**config.mk**
```make
export PLATFORM = ihp-sg13g2
export DESIGN_NAME = exu_div_flat
export DESIGN_NICKNAME = d
export VERILOG_FILES = /design/src/rtl/exu_div_if.sv /design/src/rtl/exu_div.sv /design/src/flat_wrapper.sv
export SDC_FILE = /design/constraint.sdc
export NUM_CORES = 1
export LEC_CHECK = 0
export BUFFER_PORTS_ARGS = -buffer_cell sg13g2_buf_2
export CAP_MARGIN = 15
export CORE_MARGIN = 18
export CORE_UTILIZATION = 25
export CTS_BUF_LIST = sg13g2_buf_4
export DETAILED_ROUTE_END_ITERATION = 7
export SLEW_MARGIN = 5
export SYNTH_ARGS = -nofsm -noshare
export SYNTH_HDL_FRONTEND = slang
export SYNTH_SLANG_ARGS = --single-unit
```
**constraint.sdc**
```tcl
create_clock -name clk -period 3.91 [get_ports clk]
set_input_delay 0.782 -clock clk [delete_from_list [all_inputs] [get_ports clk]]
set_output_delay 0.782 -clock clk [all_outputs]
set_load 0.01 [all_outputs]
```
**src/rtl/exu_div_if.sv**
```systemverilog
// Request/response bundle between the execute stage and the iterative divider.
interface exu_div_if #(
  parameter int unsigned XLEN = 32
);
  // Request side, sourced from the ID/EX register and execute control
  logic            start;
  logic [1:0]      op;
  logic [XLEN-1:0] dividend;
  logic [XLEN-1:0] divisor;
  logic [4:0]      rd_waddr;
  logic            flush;

  // Response side, sourced by the divider
  logic            hold_req;
  logic            busy;
  logic            valid;
  logic [XLEN-1:0] result;
  logic [4:0]      rd_waddr_o;

  modport master (
    output start, op, dividend, divisor, rd_waddr, flush,
    input  hold_req, busy, valid, result, rd_waddr_o
  );

  modport slave (
    input  start, op, dividend, divisor, rd_waddr, flush,
    output hold_req, busy, valid, result, rd_waddr_o
  );
endinterface

```
**src/rtl/exu_div.sv**
```systemverilog
// Iterative restoring divider for RV32M DIV/DIVU/REM/REMU.
// Special cases (divide by zero, signed overflow) bypass the iteration.
module exu_div #(
  parameter int unsigned XLEN  = 32,
  parameter int unsigned CNT_W = 6
) (
  input  logic     clk,
  input  logic     rst,
  exu_div_if.slave bus
);

  localparam logic [1:0] S_IDLE = 2'd0;
  localparam logic [1:0] S_CALC = 2'd1;
  localparam logic [1:0] S_DONE = 2'd2;

  localparam logic [CNT_W-1:0] LAST_STEP = CNT_W'(XLEN - 1);
  localparam logic [XLEN-1:0]  ALL_ONES  = {XLEN{1'b1}};
  localparam logic [XLEN-1:0]  INT_MIN   = {1'b1, {(XLEN-1){1'b0}}};

  logic [1:0]       state_q, state_d;
  logic [CNT_W-1:0] cnt_q, cnt_d;
  logic [XLEN-1:0]  rem_q, rem_d;
  logic [XLEN-1:0]  quot_q, quot_d;
  logic [XLEN-1:0]  dvs_q, dvs_d;
  logic             neg_quot_q, neg_quot_d;
  logic             neg_rem_q, neg_rem_d;
  logic             is_rem_q, is_rem_d;
  logic [4:0]       rd_q, rd_d;
  logic [XLEN-1:0]  result_q, result_d;

  logic             sgn, a_neg, b_neg, div_zero, ovf;
  logic [XLEN-1:0]  a_mag, b_mag;
  logic [XLEN:0]    rem_sh, diff;
  logic [XLEN-1:0]  quot_sh, rem_nx, quot_nx;
  logic             hold_req_c;

  // Operand magnitudes, sign flags and special-case detection on the request
  always_comb begin
    sgn      = ~bus.op[0];
    a_neg    = sgn & bus.dividend[XLEN-1];
    b_neg    = sgn & bus.divisor[XLEN-1];
    a_mag    = a_neg ? (XLEN'(0) - bus.dividend) : bus.dividend;
    b_mag    = b_neg ? (XLEN'(0) - bus.divisor)  : bus.divisor;
    div_zero = (bus.divisor == '0);
    ovf      = sgn & (bus.dividend == INT_MIN) & (bus.divisor == ALL_ONES);
  end

  // One restoring step: shift {rem,quot} left, trial-subtract the divisor.
  // The partial remainder is kept one bit wider so a large divisor cannot lose the MSB.
  always_comb begin
    rem_sh  = {rem_q, quot_q[XLEN-1]};
    quot_sh = {quot_q[XLEN-2:0], 1'b0};
    diff    = rem_sh - {1'b0, dvs_q};
    if (!diff[XLEN]) begin
      rem_nx  = diff[XLEN-1:0];
      quot_nx = quot_sh | XLEN'(1);
    end else begin
      rem_nx  = rem_sh[XLEN-1:0];
      quot_nx = quot_sh;
    end
  end

  // Next-state, datapath update and stall request
  always_comb begin
    state_d    = state_q;
    cnt_d      = cnt_q;
    rem_d      = rem_q;
    quot_d     = quot_q;
    dvs_d      = dvs_q;
    neg_quot_d = neg_quot_q;
    neg_rem_d  = neg_rem_q;
    is_rem_d   = is_rem_q;
    rd_d       = rd_q;
    result_d   = result_q;
    hold_req_c = 1'b0;

    case (state_q)
      S_IDLE: begin
        if (bus.start && !bus.flush) begin
          hold_req_c = 1'b1;
          is_rem_d   = bus.op[1];
          neg_quot_d = a_neg ^ b_neg;
          neg_rem_d  = a_neg;
          rd_d       = bus.rd_waddr;
          cnt_d      = '0;
          if (div_zero) begin
            result_d = bus.op[1] ? bus.dividend : ALL_ONES;
            state_d  = S_DONE;
          end else if (ovf) begin
            result_d = bus.op[1] ? '0 : INT_MIN;
            state_d  = S_DONE;
          end else begin
            rem_d   = '0;
            quot_d  = a_mag;
            dvs_d   = b_mag;
            state_d = S_CALC;
          end
        end
      end
      S_CALC: begin
        hold_req_c = 1'b1;
        if (bus.flush) begin
          state_d = S_IDLE;
        end else begin
          rem_d  = rem_nx;
          quot_d = quot_nx;
          cnt_d  = cnt_q + CNT_W'(1);
          if (cnt_q == LAST_STEP) begin
            state_d = S_DONE;
            if (is_rem_q) begin
              result_d = neg_rem_q ? (XLEN'(0) - rem_nx) : rem_nx;
            end else begin
              result_d = neg_quot_q ? (XLEN'(0) - quot_nx) : quot_nx;
            end
          end
        end
      end
      S_DONE: begin
        state_d = S_IDLE;
      end
      default: begin
        state_d = S_IDLE;
      end
    endcase
  end

  // State and datapath registers
  always_ff @(posedge clk or negedge rst) begin
    if (!rst) begin
      state_q    <= S_IDLE;
      cnt_q      <= '0;
      rem_q      <= '0;
      quot_q     <= '0;
      dvs_q      <= '0;
      neg_quot_q <= 1'b0;
      neg_rem_q  <= 1'b0;
      is_rem_q   <= 1'b0;
      rd_q       <= '0;
      result_q   <= '0;
    end else begin
      state_q    <= state_d;
      cnt_q      <= cnt_d;
      rem_q      <= rem_d;
      quot_q     <= quot_d;
      dvs_q      <= dvs_d;
      neg_quot_q <= neg_quot_d;
      neg_rem_q  <= neg_rem_d;
      is_rem_q   <= is_rem_d;
      rd_q       <= rd_d;
      result_q   <= result_d;
    end
  end

  // Status decoded straight from the state register
  assign bus.hold_req   = hold_req_c;
  assign bus.busy       = (state_q != S_IDLE);
  assign bus.valid      = (state_q == S_DONE);
  assign bus.result     = result_q;
  assign bus.rd_waddr_o = rd_q;

endmodule

```
**src/flat_wrapper.sv**
```systemverilog
// flat-port wrapper written by rule: the top's interface ports become plain ports
module exu_div_flat 
#(
  parameter int unsigned XLEN  = 32,
  parameter int unsigned CNT_W = 6
)
  (clk, rst, bus_start, bus_op, bus_dividend, bus_divisor, bus_rd_waddr, bus_flush, bus_hold_req, bus_busy, bus_valid, bus_result, bus_rd_waddr_o);
  exu_div_if #(.XLEN(XLEN)) bus_i ();
  input  logic clk;
  input  logic rst;
  input wire logic [$bits(bus_i.start)-1:0] bus_start;
  input wire logic [$bits(bus_i.op)-1:0] bus_op;
  input wire logic [$bits(bus_i.dividend)-1:0] bus_dividend;
  input wire logic [$bits(bus_i.divisor)-1:0] bus_divisor;
  input wire logic [$bits(bus_i.rd_waddr)-1:0] bus_rd_waddr;
  input wire logic [$bits(bus_i.flush)-1:0] bus_flush;
  output wire logic [$bits(bus_i.hold_req)-1:0] bus_hold_req;
  output wire logic [$bits(bus_i.busy)-1:0] bus_busy;
  output wire logic [$bits(bus_i.valid)-1:0] bus_valid;
  output wire logic [$bits(bus_i.result)-1:0] bus_result;
  output wire logic [$bits(bus_i.rd_waddr_o)-1:0] bus_rd_waddr_o;
  assign bus_i.start = bus_start;
  assign bus_i.op = bus_op;
  assign bus_i.dividend = bus_dividend;
  assign bus_i.divisor = bus_divisor;
  assign bus_i.rd_waddr = bus_rd_waddr;
  assign bus_i.flush = bus_flush;
  assign bus_hold_req = bus_i.hold_req;
  assign bus_busy = bus_i.busy;
  assign bus_valid = bus_i.valid;
  assign bus_result = bus_i.result;
  assign bus_rd_waddr_o = bus_i.rd_waddr_o;
  exu_div #(.XLEN(XLEN), .CNT_W(CNT_W)) u_core (.clk(clk), .rst(rst), .bus(bus_i));
endmodule
```
==> results.toml, run 1 <==
[global_routing]
grt_max_degree = 17
grt_pass1_vias = 12700
grt_pass1_wl_um = 88300
antenna_found_initial = 1
grt_usage_pct = 6.32
overflow = 0

[clock_network]
postCtsSetupRepairBufs = 0
path_clk_slew_ps = 40
clk-insertion-delay-late_ps = 400
cts_max_level = 5
cts-root-buf = "buf_4"
cts_buffers = 49
cts_hold_buffers = 0
cts_buffer_depth = 3
clock-sinks = 144
cts_tree = "built"
cts_resized = 0

[timing]
final.setup.worst_slack_ps = 464
clock_skew_ps = 12.8
fin_crit_sh_pct = 88.1
period_minus_slack_ps = 3450
max_freq_mhz = 290
worst_pin_slew_ps = 445
setup_viol = 0
slew_headroom_pct = 82.2
hold_viol_final = 0
slew_viol_final = 0
drv_fanout = 1
grt_setup_unrepaired = "no"
fin_setup_tns_ps = 0

[cells_and_area]
fin_nets = 2026
areaGrowthSynthToFinish_pct = 3.13
drive_gt1_share_pct = 10.2
antenna_cells = 0
final_cell_mix = "o21ai_1 (214), nand2_1 (208), buf_1 (168), nor2_1 (155), dfrbpq_1 (144)"
mostFrequentLayoutCell = "o21ai_1"

[worst_setup_path]
path_buf_inv = 4
start_kind = "flop"
worstPathMaxFanout = 7
crit_chain = "nor2b_1 -> nand3b_1 -> nor4_2 -> nand3_1 -> a221oi_1 -> buf_1 -> and2_1 -> a221oi_1 -> buf_2 -> buf_1 -> buf_2 -> or3_1 -> or3_1 -> o21ai_1 -> xor2_1 -> a22oi_1 -> nand4_1 -> a22oi_1"
critPathKind = "flop to flop"
required_ps = 4170
arrival_ps = 3710
cpLargestDelayFamily = "simple AND/OR/NAND/NOR gates"
critical_path_depth = 18
rr_worst_depth = 18
cp-end-kind = "flop"
critPathSlowestCell = "a221oi_1"
critPathMaxStageDelay_ps = 300

[pwr]
p_leak_nw = 4420
seqPwrFrac_pct = 41.7
sw_frac_of_total_pct = 37.5
cellPowerDensity_nw_per_um2 = 255
power_frac_clock_pct = 14.6
p_sw_mw = 2.35
p_int_mw = 3.92
power_frac_comb_pct = 43.8
max-vdd-ir-drop_mv = 9.64
power_mw = 6.27

[place]
dp_hpwl_um = 48000
place_congestion = 0.512
numPortBuffers = 114
pre_cts_ws_ps = 241

[synthesis]
synthDistinctLibCells = 42
ys_seq_area_share_pct = 29.6
netlist_area_sq_um = 23800
netlist_instances = 1848
syn_nets = 1923
ys_warn_count = 1
syn_area_per_cell_sq_um = 12.9
synth_top_area_share_pct = 29.6
yosysTopAreaCell = "dfrbpq_1"
synth.top_cells.by_area = "dfrbpq_1 (30%), o21ai_1 (8.1%), nand2_1 (6.3%)"
ys_seq_elements = 144

[floorplan]
num_io_pins = 115
tapCellCount = 0
rows = 81
start_util_pct = 25.3
core_sq_um = 94400
die_y_um = 345
die_area_sq_um = 119000
die_w_um = 345

[detailed_routing]
routed_wl_um = 58100
drtAntennaViolNets = 0
post_drt_wl_per_cell_um = 29.6
route.metal3.wl_um = 24700
wl_metal4_um = 2090
drc = 0
drtIter0Drc = 787
route.vias.total = 12800
dr.pass1.iters = 4
wl_metal2_um = 31200
via_per_inst = 6.49

[status]
outcome = "complete, but fails checks"
violations = "max-fanout violations"

[flow_run]
drv_cap = 0

[hold_path]
hp-class = "flop to flop"
hold_path_depth = 2
-- worst min-delay path: stages (launching register included) --
cell	delay, ps
dfrbpq_1	180
nand2_1	40
o21ai_1	40
-- sequential cells by signal, indices dropped and copies added (netlist names) --
signal	flops
u_core.bus.result	32
u_core.dvs_q	32
u_core.quot_q	32
u_core.rem_q	32
u_core.cnt_q	6
u_core.bus.rd_waddr_o	5
u_core.state_q	2
u_core.is_rem_q	1
u_core.neg_quot_q	1
u_core.neg_rem_q	1
-- power by group through the flow --
stage          clock network (mW)  logic, mW  registers, mW
3_5_place_dp                    0       2.72           2.64
3_3_place_gp                    0       2.70           2.64
4_1_cts                     0.911       2.74           2.61
2_1_floorplan                   0       2.42           2.44
5_1_grt                     0.983       3.06           2.65
6_report                    0.913       2.74           2.61
-- synthesized netlist by cell type --
master / number
nand2b_1: 62
and4_1: 11
nand3_1: 39
nand2_2: 2
inv_1: 74
nor4_2: 7
and2_1: 22
nand2b_2: 3
buf_4: 31
a21o_1: 22
a221oi_1: 31
o21ai_1: 214
a21oi_1: 132
dfrbpq_1: 144
mux2_1: 21
or3_2: 1
and3_1: 14
or3_1: 13
xnor2_1: 104
nor2b_1: 45
nor4_1: 32
a22oi_1: 34
nor2b_2: 2
nand2_1: 208
buf_1: 149
or2_1: 32
buf_8: 17
nor2_2: 1
nand3b_1: 14
and4_2: 1
nor2_1: 155
xor2_1: 65
buf_2: 39
inv_4: 1
nor3_2: 4
nor3_1: 48
inv_2: 4
and3_2: 1
nand4_1: 30
buf_16: 3
a21o_2: 1
or4_1: 15
-- logic make-up after synthesis --
group	after synthesis	synth area share, %
AOI/OAI and AO/OA	434	17.8
and+or+nand+nor	762	28.6
buffers and inverters	318	12.0
xor gates and xnor gates	169	10.3
DFF	144	29.6
muxes	21	1.60
-- routing by layer --
metal	vias up	track usage, %	part of all wire (%)
Metal4	6	0.0854	3.6
Metal5	-	0.0318	0.22
Metal2	5927	16.0	54
Metal1	6519	-	-
Metal3	305	9.81	42
-- through the flow --
stage | hold slack [ps] | instances | cell area, sq um | utilization (%)
finish | 286 | 1965 | 24600 | 26.0
floorplan | 262 | 1848 | 23800 | -
CTS | 289 | 1965 | 24600 | 26.0
detailed placement | 279 | 1900 | 23800 | 25.2
global placement | 274 | 1900 | 23800 | 25.2
global route | 304 | 1965 | 24600 | 26.0
-- cell type report --
| type | count | area [sq um] |
|---|---|---|
| clock buffers | 49 | 711 |
| clock inverters | 16 | 87.1 |
| fillers | 6654 | 69800 |
| inverters | 79 | 443 |
| multi-input cells | 1386 | 13900 |
| flip-flops and latches | 144 | 7050 |
| repair buffers | 291 | 2370 |
-- worst paths after layout --
path                                   start               endpoint  slack [ps]
min in group asynchronous                rst      u_core.state_q[0]         660
setup / recovery            u_core.dvs_q[21]  u_core.bus.result[19]         460
max in group asynchronous                rst        u_core.dvs_q[5]        2290
hold / removal             u_core.quot_q[30]      u_core.quot_q[30]         290
setup reg to reg            u_core.dvs_q[21]  u_core.bus.result[19]         460
hold reg to reg            u_core.quot_q[30]      u_core.quot_q[30]         290
Power figures use the tool's default switching activity.
==> inputs of run 2 (changes only) <==
Settings changed: CTS_BUF_LIST sg13g2_buf_4 to default, GPL_ROUTABILITY_DRIVEN from default to 0.
==> run 2 against run 1 <==
The run still ends with max-fanout violations unresolved. Die area is the same. Cell area grew 6.2%. Worst setup slack lost 5.1 ps. First-iteration DRC count grew 8.6%. Clock power grew to 2.7 times the previous value. Hold slack gained 1.7 ps. Largest cell class unchanged.
==> results.toml, run 2 (same netlist as run 1, synthesis figures left out) <==
[detailed_routing]
post_drt_wl_per_cell_um = 29.8
drc = 0
route.vias.total = 12800
routed_wl_um = 58600
dr.pass1.iters = 7
drtAntennaViolNets = 0
drtIter0Drc = 855
via_per_inst = 6.53

[worst_setup_path]
crit_chain = "nand2b_1 -> o21ai_1 -> a21o_1 -> nand3_1 -> a221oi_1 -> nor2b_1 -> a221oi_1 -> buf_2 -> buf_1 -> buf_1 -> buf_1 -> or2_1 -> o21ai_1 -> xnor2_1 -> a21oi_1 -> nor2b_1 -> and4_1 -> nor4_2"
critPathMaxStageDelay_ps = 320
r2r-start = "u_core.dvs_q[16]"
worstPathMaxFanout = 7
reg2reg_slack_ps = 460
path_buf_inv = 4
cp-end-kind = "flop"
critical_path_depth = 18
cpLargestDelayFamily = "compound AO/OA/AOI/OAI gates"
crit_start = "u_core.dvs_q[16]"
reg2reg_to = "u_core.bus.result[26]"
rr_worst_depth = 18
cpMostUsedCell = "buf_1"
crit_path_end = "u_core.bus.result[26]"
arrival_ps = 3630
critPathSlowestCell = "a221oi_1"
start_kind = "flop"
critPathKind = "flop to flop"
required_ps = 4090

[timing]
setup_viol = 0
whs_ps = 288
max_freq_mhz = 290
worst_pin_slew_ps = 581
grt_setup_unrepaired = "no"
clock_skew_ps = 10.9
slew_headroom_pct = 76.8
hold_viol_final = 0
final.setup.worst_slack_ps = 459
fin_setup_tns_ps = 0
fin_crit_sh_pct = 88.3
slew_viol_final = 0
period_minus_slack_ps = 3450
drv_fanout = 1

[floorplan]
rows = 81
start_util_pct = 25.3
die_w_um = 345
core_sq_um = 94400
die_area_sq_um = 119000
die_y_um = 345
tapCellCount = 0
num_io_pins = 115

[clock_network]
path_clk_slew_ps = 20
cts_hold_buffers = 0
cts-root-buf = "buf_16"
cts_tree = "built"
cts_max_level = 5
cts_buffer_depth = 3
clock-sinks = 144
postCtsSetupRepairBufs = 0
cts_resized = 0
cts_buffers = 49
clk-insertion-delay-late_ps = 300

[pwr]
seqPwrFrac_pct = 33.3
sw_frac_of_total_pct = 32.9
p_int_mw = 5.28
power_frac_clock_pct = 31.8
power_frac_comb_pct = 34.9
cellPowerDensity_nw_per_um2 = 302
p_sw_mw = 2.60
max-vdd-ir-drop_mv = 9.91
p_leak_nw = 4380

[global_routing]
grt_usage_pct = 6.40
overflow = 0
grt_pass1_vias = 12700
grt_max_degree = 17
grt_pass1_wl_um = 88900
antenna_found_initial = 1

[place]
dp_hpwl_um = 48000
numPortBuffers = 114
pre_cts_ws_ps = 241

[cells_and_area]
fin_nets = 2026
final_cell_mix = "o21ai_1 (214), nand2_1 (208), buf_1 (168), nor2_1 (155), dfrbpq_1 (144)"
mostFrequentLayoutCell = "o21ai_1"
antenna_cells = 0
drive_gt1_share_pct = 10.2
areaGrowthSynthToFinish_pct = 9.47

[flow_run]
drv_cap = 0

[status]
violations = "max-fanout violations"
outcome = "complete, but fails checks"

[hold_path]
hp-class = "flop to flop"
-- run 2: how the worst min path moves through the flow --
| stage | from | end | slack [ps] | depth (start not counted) |
|---|---|---|---|---|
| floorplan | u_core.quot_q[30] | u_core.quot_q[30] | 260 | 2 |
| global placement | u_core.quot_q[30] | u_core.quot_q[30] | 270 | 2 |
| detailed placement | u_core.quot_q[30] | u_core.quot_q[30] | 280 | 2 |
| CTS | u_core.quot_q[30] | u_core.quot_q[30] | 280 | 2 |
| global route | u_core.quot_q[30] | u_core.quot_q[30] | 300 | 2 |
| finish | u_core.quot_q[30] | u_core.quot_q[30] | 290 | 2 |
-- run 2: power by group through the flow --
stage,registers (mW),clock network [mW],logic [mW]
6_report,2.63,2.51,2.75
5_1_grt,2.66,2.59,3.06
2_1_floorplan,2.44,0,2.42
3_3_place_gp,2.64,0,2.70
4_1_cts,2.63,2.51,2.74
3_5_place_dp,2.64,0,2.72
-- run 2: tightest hold or removal path, stage by stage, from the launching register on --
cell      delay [ps]
dfrbpq_1         180
nand2_1           40
o21ai_1           40
-- run 2: final cells by class --
| cell class | count | area, sq um |
|---|---|---|
| clock buffer | 49 | 2220 |
| clock inverter | 16 | 87.1 |
| fill | 6530 | 68300 |
| inverter | 79 | 443 |
| multi-input combinational | 1386 | 13900 |
| sequential | 144 | 7050 |
| timing repair buffer | 291 | 2370 |
-- run 2: per-layer routing --
metal   wire length, um  vias to the layer above  global-route usage (%)
Metal5               27                        -                       0
Metal1                -                     6531                       -
Metal3            24700                      363                    9.85
Metal2            31400                     5944                    16.3
Metal4             2430                        2                  0.0676
-- run 2: through the flow --
stage	area [sq um]	util, %	power [mW]	cells
2_1_floorplan	23800	-	4.86	1848
3_3_place_gp	23800	25.2	5.34	1900
3_5_place_dp	23800	25.2	5.36	1900
4_1_cts	26100	27.6	7.88	1965
5_1_grt	26100	27.6	8.31	1965
6_report	26100	27.6	7.88	1965
